## src/rtl/dff_reg_arbiter_pkg.sv

```systemverilog
// dff_reg_arbiter_pkg: FSM state encoding and hold-counter width
// shared by the arbitrated flip-flop register bank.
package dff_reg_arbiter_pkg;

  localparam int CNT_W = 4;

  typedef enum logic [1:0] {
    S_IDLE  = 2'b00,
    S_WRITE = 2'b01,
    S_HOLD  = 2'b10
  } state_t;

endpackage

```

## src/rtl/dff_reg_arbiter_bank.sv

```systemverilog
// dff_bank_en: WIDTH-bit D flip-flop bank, load enable, sync
// active-low clear. Ports: clk, rst_n, en, d -> q, qnot (= ~q).
module dff_bank_en #(
  parameter int WIDTH = 4
) (
  input  logic             clk,
  input  logic             rst_n,
  input  logic             en,
  input  logic [WIDTH-1:0] d,
  output logic [WIDTH-1:0] q,
  output logic [WIDTH-1:0] qnot
);

  always_ff @(posedge clk) begin
    if (!rst_n) begin
      q <= '0;
    end else if (en) begin
      q <= d;
    end
  end

  assign qnot = ~q;

endmodule

```

## src/rtl/dff_reg_arbiter.sv

```systemverilog
// dff_reg_arbiter: two-writer round-robin arbiter and write sequencer
// for one shared register. Ports: C, RE (sync, active-low), req0/1,
// d0/1 in; gnt0/1, Q, Qnot, done, busy out.
module dff_reg_arbiter
  import dff_reg_arbiter_pkg::*;
#(
  parameter int WIDTH = 4,
  parameter int HOLD  = 2
) (
  input  logic             C,
  input  logic             RE,
  input  logic             req0,
  input  logic             req1,
  input  logic [WIDTH-1:0] d0,
  input  logic [WIDTH-1:0] d1,
  output logic             gnt0,
  output logic             gnt1,
  output logic [WIDTH-1:0] Q,
  output logic [WIDTH-1:0] Qnot,
  output logic             done,
  output logic             busy
);

  state_t           state;
  state_t           state_n;
  logic [CNT_W-1:0] cnt;
  logic [CNT_W-1:0] cnt_n;
  // set when requester 1 was the last one written
  logic             last;
  logic             last_n;
  logic             gnt0_n;
  logic             gnt1_n;
  logic             done_n;
  logic             load;
  logic             pick1;
  logic             own_req;
  logic [WIDTH-1:0] wdata;

  assign own_req = gnt1 ? req1 : req0;
  assign wdata   = gnt1 ? d1 : d0;
  // on a tie, requester 1 wins only if 0 was served last
  assign pick1   = req1 & (~req0 | ~last);
  assign busy    = (state != S_IDLE);

  always_comb begin
    state_n = state;
    cnt_n   = cnt;
    last_n  = last;
    gnt0_n  = gnt0;
    gnt1_n  = gnt1;
    done_n  = 1'b0;
    load    = 1'b0;
    unique case (state)
      S_IDLE: begin
        gnt0_n = 1'b0;
        gnt1_n = 1'b0;
        if (req0 | req1) begin
          state_n = S_WRITE;
          gnt0_n  = ~pick1;
          gnt1_n  = pick1;
        end
      end
      S_WRITE: begin
        if (own_req) begin
          load    = 1'b1;
          done_n  = 1'b1;
          cnt_n   = CNT_W'(HOLD - 1);
          last_n  = gnt1;
          state_n = S_HOLD;
        end else begin
          state_n = S_IDLE;
          gnt0_n  = 1'b0;
          gnt1_n  = 1'b0;
        end
      end
      S_HOLD: begin
        if (cnt == '0 || !own_req) begin
          state_n = S_IDLE;
          gnt0_n  = 1'b0;
          gnt1_n  = 1'b0;
        end else begin
          cnt_n = cnt - 1'b1;
        end
      end
      default: begin
        state_n = S_IDLE;
        cnt_n   = '0;
        gnt0_n  = 1'b0;
        gnt1_n  = 1'b0;
      end
    endcase
  end

  always_ff @(posedge C) begin
    if (!RE) begin
      state <= S_IDLE;
      cnt   <= '0;
      last  <= 1'b1;
      gnt0  <= 1'b0;
      gnt1  <= 1'b0;
      done  <= 1'b0;
    end else begin
      state <= state_n;
      cnt   <= cnt_n;
      last  <= last_n;
      gnt0  <= gnt0_n;
      gnt1  <= gnt1_n;
      done  <= done_n;
    end
  end

  dff_bank_en #(
    .WIDTH(WIDTH)
  ) u_bank (
    .clk  (C),
    .rst_n(RE),
    .en   (load),
    .d    (wdata),
    .q    (Q),
    .qnot (Qnot)
  );

endmodule

```

## config.mk

```make
export PLATFORM = ihp-sg13g2
export DESIGN_NAME = dff_reg_arbiter
export DESIGN_NICKNAME = d
export VERILOG_FILES = /design/src/rtl/dff_reg_arbiter_pkg.sv /design/src/rtl/dff_reg_arbiter_bank.sv /design/src/rtl/dff_reg_arbiter.sv
export SDC_FILE = /design/constraint.sdc
export NUM_CORES = 1
export LEC_CHECK = 0
export BUFFER_PORTS_ARGS = -buffer_cell sg13g2_buf_2
export CELL_PAD_IN_SITES_DETAIL_PLACEMENT = 1
export CELL_PAD_IN_SITES_GLOBAL_PLACEMENT = 1
export CORE_AREA = 25 25 88 91
export DETAILED_ROUTE_END_ITERATION = 16
export DIE_AREA = 0 0 113 116
export PLACE_DENSITY_LB_ADDON = 0.08
export SYNTH_ARGS = -nofsm -noshare
export SYNTH_HDL_FRONTEND = slang
export SYNTH_HIERARCHICAL = 1
export SYNTH_SLANG_ARGS = --single-unit
```

## constraint.sdc

```tcl
create_clock -name C -period 1.8 [get_ports C]
set_input_delay 0.36 -clock C [delete_from_list [all_inputs] [get_ports C]]
set_output_delay 0.36 -clock C [all_outputs]
set_load 0.01 [all_outputs]
```

==> flow_summary.yaml, run 1 <==
run_status:
  status: "finished, final reports clean"
detailed_routing:
  dr.first_iter.drc_count: 38
  wl_per_cell_um: 22.9
  wl_um: 2930
  route.vias.total: 670
  firstDrtPassIters: 4
  route.detailed.drc: 0
  antenna_left: 0
  routed_via_density: 5.23
global_routing:
  antenna_found_initial: 0
  grt_max_degree: 9
  grt_pass1_vias: 708
  grt_use_total: 0.0323
  grt-ovfl-total: 0
  grt_pass1_wl_um: 4660
yosys:
  synth_seq_cells: 14
  synth_ff_type: "dfrbpq_1"
  synth_largest_area_cell: "dfrbpq_1"
  yosys-top-cells-count: "14 x dfrbpq_1, 10 x inv_1, 9 x a21oi_1, 9 x and2_1, 9 x mux2_1"
  syn_area_sq_um: 1420
  post-synth-top-area-fraction: 0.482
  netlist_instances: 89
  ys_seq_area_frac: 0.482
  syn_area_per_cell_sq_um: 16.0
  synth_most_common_cell: "dfrbpq_1"
  yosys_warnings: 4
  ys_types: 22
  synthTopCellsByArea: "dfrbpq_1 48%, mux2_1 11%, a21oi_1 5.7%"
power_and_ir_drop:
  max-vdd-ir-drop_mv: 1.35
  p_per_area_nw_per_um2: 360
  power.total_mw: 0.623
  leakagePower_nw: 135
cts:
  clockBufferDepth: 2
  cts_tree: "done"
  clkTransAtPathRegs_ns: 0.08
  cts_setup_buffers: 0
  htreeDepth: 1
  post_cts_resized: 0
  cts-hold-fix-buffers: 0
  cts-buffers-inserted: 3
  clock_latency_ns: 0.17
  numClockSinks: 14
  clockRootBuffer: "buf_2"
place:
  portBuffers: 23
  dp_hpwl_um: 2490
  pre_cts_slack_ns: 0.498
  gp_congestion: 0.525
  post_dp_cell_area_sq_um: 1700
setup_path:
  required_ns: 1.87
  path_class: "in -> reg"
  startpoint_type: "input port"
  path_max_fanout: 6
  critPathCaptureType: "register"
  arrival_ns: 1.17
sta:
  drv_fanout: 0
  tightest_slew_ns: 0.278
  hold_violations: 0
  post-route-period-util: 0.612
  finalSetupViolCount: 0
  rsz0062_at_grt: "false"
  min_period_ns: 1.10
  setup_ws_ns: 0.698
  finalSetupTns_ns: 0
  slew_viol_final: 0
  fmax_ghz: 0.907
  relSlewSlack: 0.889
  fin_skew_ns: 0.000282
run:
  maxCapViolCount: 0
cells_and_area:
  n_antenna_cell: 0
  multi_input_area_sq_um: 624
  stdcell_area_sq_um: 1730
  seqCellArea_sq_um: 686
  nNetsFinal: 142
  drive_gt1_frac: 0.203
  area_growth_pct: 21.5
  nFillCells: 300
hold_path:
  hp-class: "reg -> reg"
floorplanning:
  die_x_um: 113
  initial_utilization: 0.355
  fp.coreArea_sq_um: 4010
  n_tap_cell: 0
  ios: 24
  dieHeight_um: 116
  rows: 17
  dieArea_sq_um: 13100
[power breakdown]
| part | total [mW] | switching, mW | internal [mW] |
|---|---|---|---|
| combinational | 0.0845 | 0.0420 | 0.0425 |
| clock | 0.0952 | 0.0614 | 0.0337 |
| sequential | 0.443 | 0.00946 | 0.434 |
[per-stage QoR]
| step | utilization | hold slack (ns) | cells |
|---|---|---|---|
| 2_1_floorplan | - | 0.261 | 101 |
| 3_3_place_gp | 0.425 | 0.290 | 125 |
| 3_5_place_dp | 0.425 | 0.297 | 125 |
| 4_1_cts | 0.432 | 0.323 | 128 |
| 5_1_grt | 0.432 | 0.339 | 128 |
| 6_report | 0.432 | 0.314 | 128 |
[layout make-up]
cell class              instances  area share
flip-flops and latches         14       0.396
multi-input cells              60       0.361
clock buffers                   3      0.0157
inverters                      10      0.0314
tie cells                      14      0.0587
repair buffers                 27       0.137
[cell families after synthesis]
| logic type | synth area share |
|---|---|
| buf+inv | 0.0701 |
| flops | 0.482 |
| mux | 0.115 |
| other cells | 0.0102 |
| simple gates | 0.200 |
| compound gates | 0.124 |
[final timing paths]
check	cells after the start	end	startpoint	slack, ns
max	6	u_bank/q[1]	req1	0.70
max reg2reg	4	u_bank/q[1]	state[0]	0.72
min reg2reg	2	gnt0	gnt0	0.31
min	2	gnt0	gnt0	0.31
[state kept, by name, summed over array words and instances, names as in the netlist]
| name | flops |
|---|---|
| cnt | 4 |
| u_bank/q | 4 |
| state | 2 |
| done | 1 |
| gnt0 | 1 |
| gnt1 | 1 |
| last | 1 |
[cell usage in the layout (no fill, tap or decap)]
cell type	instances
mux2_1	9
dfrbpq_1	14
nor2b_1	3
nor3_1	2
nor2_1	4
o21ai_1	5
nand2_1	7
tiehi	14
and2_1	9
buf_1	4
inv_1	10
nand2b_1	1
nand4_1	1
buf_2	26
nor4_1	2
a22oi_1	2
or2_1	2
nand3_1	2
a221oi_1	1
a21o_1	1
a21oi_1	9
[critical path, stage by stage]
cell and delay [ns]:
buf_2 0.08, mux2_1 0.15, buf_1 0.15, and2_1 0.17
mux2_1 0.19, and2_1 0.08
[routing by layer]
metal	up-vias	track usage	wire, um
Metal2	289	0.0854	1630
Metal4	0	0	18
Metal3	6	0.0476	1280
Metal5	-	0	0
Metal1	375	-	-
Note: power is estimated with default switching activity, not from simulation.
==> run 2: changes to the inputs <==
CORE_AREA = not set   (was 25 25 88 91)
CORE_MARGIN = 25   (was not set)
CORE_UTILIZATION = 36   (was not set)
DIE_AREA = not set   (was 0 0 113 116)
clock period = 1 ns   (was 1.8 ns; I/O delays follow)
==> run 2 against run 1 <==
  * Non-clock buffer count up 5
  * Register-to-register slack worse by 0.65 ns
  * First-iteration DRC count up 21%
  * Combinational power up 100%
  * Critical path type is now reg -> reg
  * Hold slack worse by 0.12 ns
==> flow_summary.yaml, run 2 (synthesis gave the netlist of run 1 again) <==
global_routing:
  grt_use_metal3: 0.0567
  grt_pass1_vias: 785
  grtUsagemetal2: 0.0978
  grt_pass1_wl_um: 5130
  grt_max_degree: 9
  antenna_found_initial: 0
  grt-ovfl-total: 0
  gr-usage-metal4: 0
  top_usage_layer: "Metal2"
  grt_use_total: 0.0374
detailed_routing:
  route.vias.total: 713
  routed_via_density: 5.36
  firstDrtPassIters: 4
  wl_um: 3230
  dr.first_iter.drc_count: 46
  wl_per_cell_um: 24.3
  route.detailed.drc: 0
  antenna_left: 0
place:
  dp_hpwl_um: 2600
  gp_congestion: 0.530
  portBuffers: 23
  post_dp_cell_area_sq_um: 1740
  pre_cts_slack_ns: 0.00407
setup_path:
  cp_cell_sequence: "mux2_1 > and2_2 > mux2_1 > and2_1"
  worst_path_largest_cell_delay_ns: 0.21
  critPathTopFamily: "multiplexers"
  cpMaxStageDelayCell: "dfrbpq_1"
  cp_num_buf_inv: 0
  cp_common_cell: "mux2_1"
  required_ns: 1.08
  path_class: "reg -> reg"
  arrival_ns: 1.01
  path_max_fanout: 5
  r2r_setup_slack_ns: 0.07
  critPathCaptureType: "register"
  startpoint_type: "register"
floorplanning:
  die_x_um: 113
  dieArea_sq_um: 12700
  rows: 16
  dieHeight_um: 113
  initial_utilization: 0.377
  n_tap_cell: 0
  fp.coreArea_sq_um: 3770
  ios: 24
sta:
  post-route-period-util: 0.933
  rsz0062_at_grt: "false"
  hold_violations: 0
  fin_hold_ws_ns: 0.190
  relSlewSlack: 0.942
  min_period_ns: 0.933
  slew_viol_final: 0
  tightest_slew_ns: 0.145
  finalSetupTns_ns: 0
  fin_skew_ns: 0.00153
  setup_ws_ns: 0.0669
  finalSetupViolCount: 0
  fmax_ghz: 1.07
  drv_fanout: 0
cells_and_area:
  stdcell_area_sq_um: 1780
  seqCellArea_sq_um: 688
  n_antenna_cell: 0
  post-route-util: 0.473
  multi_input_area_sq_um: 626
  nFillCells: 285
  reg_top3: "cnt (4), u_bank/q (4), state (2)"
  drive_gt1_frac: 0.241
  layout_commonest_cell: "buf_2"
  nNetsFinal: 147
  area_growth_pct: 25.2
  final_cell_mix: "29 x buf_2, 14 x tiehi, 13 x dfrbpq_1"
power_and_ir_drop:
  p_per_area_nw_per_um2: 643
  leakagePower_nw: 117
  max-vdd-ir-drop_mv: 3.33
cts:
  clockBufferDepth: 2
  numClockSinks: 14
  cts-buffers-inserted: 3
  cts_tree: "done"
  clock_latency_ns: 0.18
  clkTransAtPathRegs_ns: 0.08
  clockRootBuffer: "buf_2"
  htreeDepth: 1
run_status:
  status: "finished, final reports clean"
hold_path:
  hp-class: "in -> reg"
run:
  maxCapViolCount: 0
-- run 2: worst reg2reg max path: stages (launching register included) --
cell      delay [ns]
dfrbpq_1        0.21
mux2_1          0.20
and2_2          0.17
mux2_1          0.18
and2_1          0.08
-- run 2: area by class of cell --
cell class                 count  area share
sequential                    14       0.386
multi-input combinational     60       0.351
timing repair buffer          32       0.161
tie                           14      0.0570
inverter                      10      0.0305
clock buffer                   3      0.0153
-- run 2: repair_timing --
| action | CTS | global route |
|---|---|---|
| hold buffers | 0 | 0 |
| pin swaps | 0 | 0 |
| setup buffers | 0 | 0 |
| setup endpoints to repair | 1 | 2 |
| gates resized for setup | 1 | 4 |
-- run 2: power by group --
part / internal (mW) / switching (mW)
registers: 0.781 / 0.0155
clock network: 0.0609 / 0.120
logic: 0.0838 / 0.0853
total: 0.926 / 0.221
-- run 2: through the flow --
stage               cells  power (mW)
floorplan             101       0.915
global placement      130       0.973
detailed placement    130       0.979
CTS                   133        1.15
global route          133        1.19
finish                133        1.15
-- run 2: worst paths after layout --
path	start	to	cells past startpoint
max	gnt1	u_bank/q[3]	4
min	req1	gnt1	3
max reg2reg	gnt1	u_bank/q[3]	4
min reg2reg	cnt[3]	cnt[3]	2
-- run 2: layer usage --
metal | part of all wire | routed length [um]
Metal2 | 0.56 | 1820
Metal3 | 0.42 | 1370
Metal4 | 0.015 | 47
Metal5 | 0 | 0
==> run 3: changes to the inputs <==
RECOVER_POWER = 100   (was not set)
==> run 3 against run 2 <==
  * Total power shrank 0.41%
  * Critical path type unchanged
  * Final area fell by 1.1%
  * Clock power barely moved
  * Highest routed layer unchanged
  * Sequential power about the same
  * Sequential share of layout area rose by 0.44 points
  * Combinational power down 2%
  * Register-to-register slack about the same
==> flow_summary.yaml, run 3 (synthesis gave the netlist of run 1 again) <==
setup_path:
  startpoint_type: "register"
  path_max_fanout: 5
  arrival_ns: 1.01
  required_ns: 1.08
  path_class: "reg -> reg"
  critPathCapture: "u_bank/q[2]"
  crit_start: "gnt1"
  worstRegToRegCells: 4
  reg2reg_from: "gnt1"
  r2r_setup_slack_ns: 0.07
  r2r_end: "u_bank/q[2]"
  critPathCaptureType: "register"
global_routing:
  grt_max_degree: 9
  antenna_found_initial: 0
  grt-ovfl-total: 0
  grt_pass1_wl_um: 5130
  grt_use_total: 0.0374
  grt_pass1_vias: 785
detailed_routing:
  route.detailed.drc: 0
  route.vias.total: 713
  wl_metal4_um: 62
  wl_um: 3240
  dr.first_iter.drc_count: 43
  firstDrtPassIters: 4
  antenna_left: 0
  routed_via_density: 5.36
  wl_per_cell_um: 24.3
  metal3WireLength_um: 1360
  wl_metal2_um: 1810
power_and_ir_drop:
  sequentialPowerShare: 0.697
  swShare: 0.193
  p_switching_mw: 0.221
  p_per_area_nw_per_um2: 648
  max-vdd-ir-drop_mv: 3.32
  leakagePower_nw: 117
  pwr-share-comb: 0.144
  power.internal_mw: 0.921
  clockPowerShare: 0.159
cts:
  cts-buffers-inserted: 3
  clock_latency_ns: 0.18
  clockRootBuffer: "buf_2"
  numClockSinks: 14
  htreeDepth: 1
  cts_tree: "done"
  cts_setup_buffers: 0
  clockBufferDepth: 2
  clkTransAtPathRegs_ns: 0.08
run_status:
  status: "finished, final reports clean"
place:
  portBuffers: 23
  post_dp_cell_area_sq_um: 1740
  dp_hpwl_um: 2600
  gp_congestion: 0.530
sta:
  hold_violations: 0
  rsz0062_at_grt: "false"
  drv_fanout: 0
  tightest_slew_ns: 0.190
  slew_viol_final: 0
  fin_skew_ns: 0.00131
  post-route-period-util: 0.929
  finalSetupTns_ns: 0
  finalSetupViolCount: 0
  relSlewSlack: 0.924
  min_period_ns: 0.929
  fmax_ghz: 1.08
floorplanning:
  dieArea_sq_um: 12700
  n_tap_cell: 0
  ios: 24
  die_x_um: 113
  rows: 16
  dieHeight_um: 113
  initial_utilization: 0.377
  fp.coreArea_sq_um: 3770
cells_and_area:
  drive_gt1_frac: 0.158
  stdcell_area_sq_um: 1760
  reg_top3: "cnt (4), u_bank/q (4), state (2)"
  area_growth_pct: 23.8
  n_antenna_cell: 0
  final_cell_mix: "18 x buf_2, 16 x buf_1, 14 x tiehi"
  layout_commonest_cell: "buf_2"
  nNetsFinal: 147
  nFillCells: 291
hold_path:
  hp-class: "in -> reg"
run:
  maxCapViolCount: 0
-- run 3: cell count changes in the layout (fill, tap and decap cells not counted) --
cell and change:
buf_2 -11, buf_1 +11
-- run 3: power by group through the flow --
stage,Clock [mW],Combinational [mW],Sequential (mW)
finish,0.181,0.165,0.796
global route,0.205,0.187,0.797
detailed placement,0,0.165,0.813
global placement,0,0.161,0.812
CTS,0.183,0.169,0.795
floorplan,0,0.102,0.813
-- run 3: worst max-delay path: stages, from the launching register on --
cell and delay [ns]:
dfrbpq_1 0.21, mux2_1 0.19, and2_2 0.17, mux2_1 0.18
and2_1 0.08
-- run 3: cell type report --
class,count,area (sq um),area share
clock buffer,3,27.2,0.0154
multi-input combinational,60,626,0.355
timing repair buffer,32,267,0.151
sequential,14,688,0.390
tie,14,102,0.0576
inverter,10,54.4,0.0309
-- run 3: stage by stage --
stage / hold slack (ns) / cells / power [mW] / setup slack (ns) / utilization
2_1_floorplan: 0.261 / 101 / 0.915 / 0.00949 / -
3_5_place_dp: 0.285 / 130 / 0.979 / 0.00407 / 0.462
4_1_cts: 0.190 / 133 / 1.15 / 0.0335 / 0.470
6_report: 0.188 / 133 / 1.14 / 0.0714 / 0.467
3_3_place_gp: 0.295 / 130 / 0.973 / 0.0510 / 0.462
5_1_grt: 0.184 / 133 / 1.19 / 0.00187 / 0.467
-- run 3: layer usage --
layer	vias to the layer above	part of all wire	track usage
Metal1	382	-	-
Metal2	317	0.56	0.0978
Metal3	14	0.42	0.0567
Metal4	0	0.019	0
Metal5	-	0	0
-- run 3: timing repair --
item                       CTS  global route
hold buffers                 0             0
setup endpoints to repair    1             2
cloned                       0             0
resized for setup            1             4
-- run 3: how the worst min path moves through the flow --
stage | start | endpoint | slack [ns] | depth (start not counted)
floorplan | cnt[3] | cnt[3] | 0.26 | 2
global placement | cnt[3] | cnt[3] | 0.30 | 2
detailed placement | cnt[3] | cnt[3] | 0.29 | 2
CTS | req1 | gnt1 | 0.19 | 3
global route | req1 | gnt1 | 0.18 | 3
finish | RE | last | 0.19 | 2
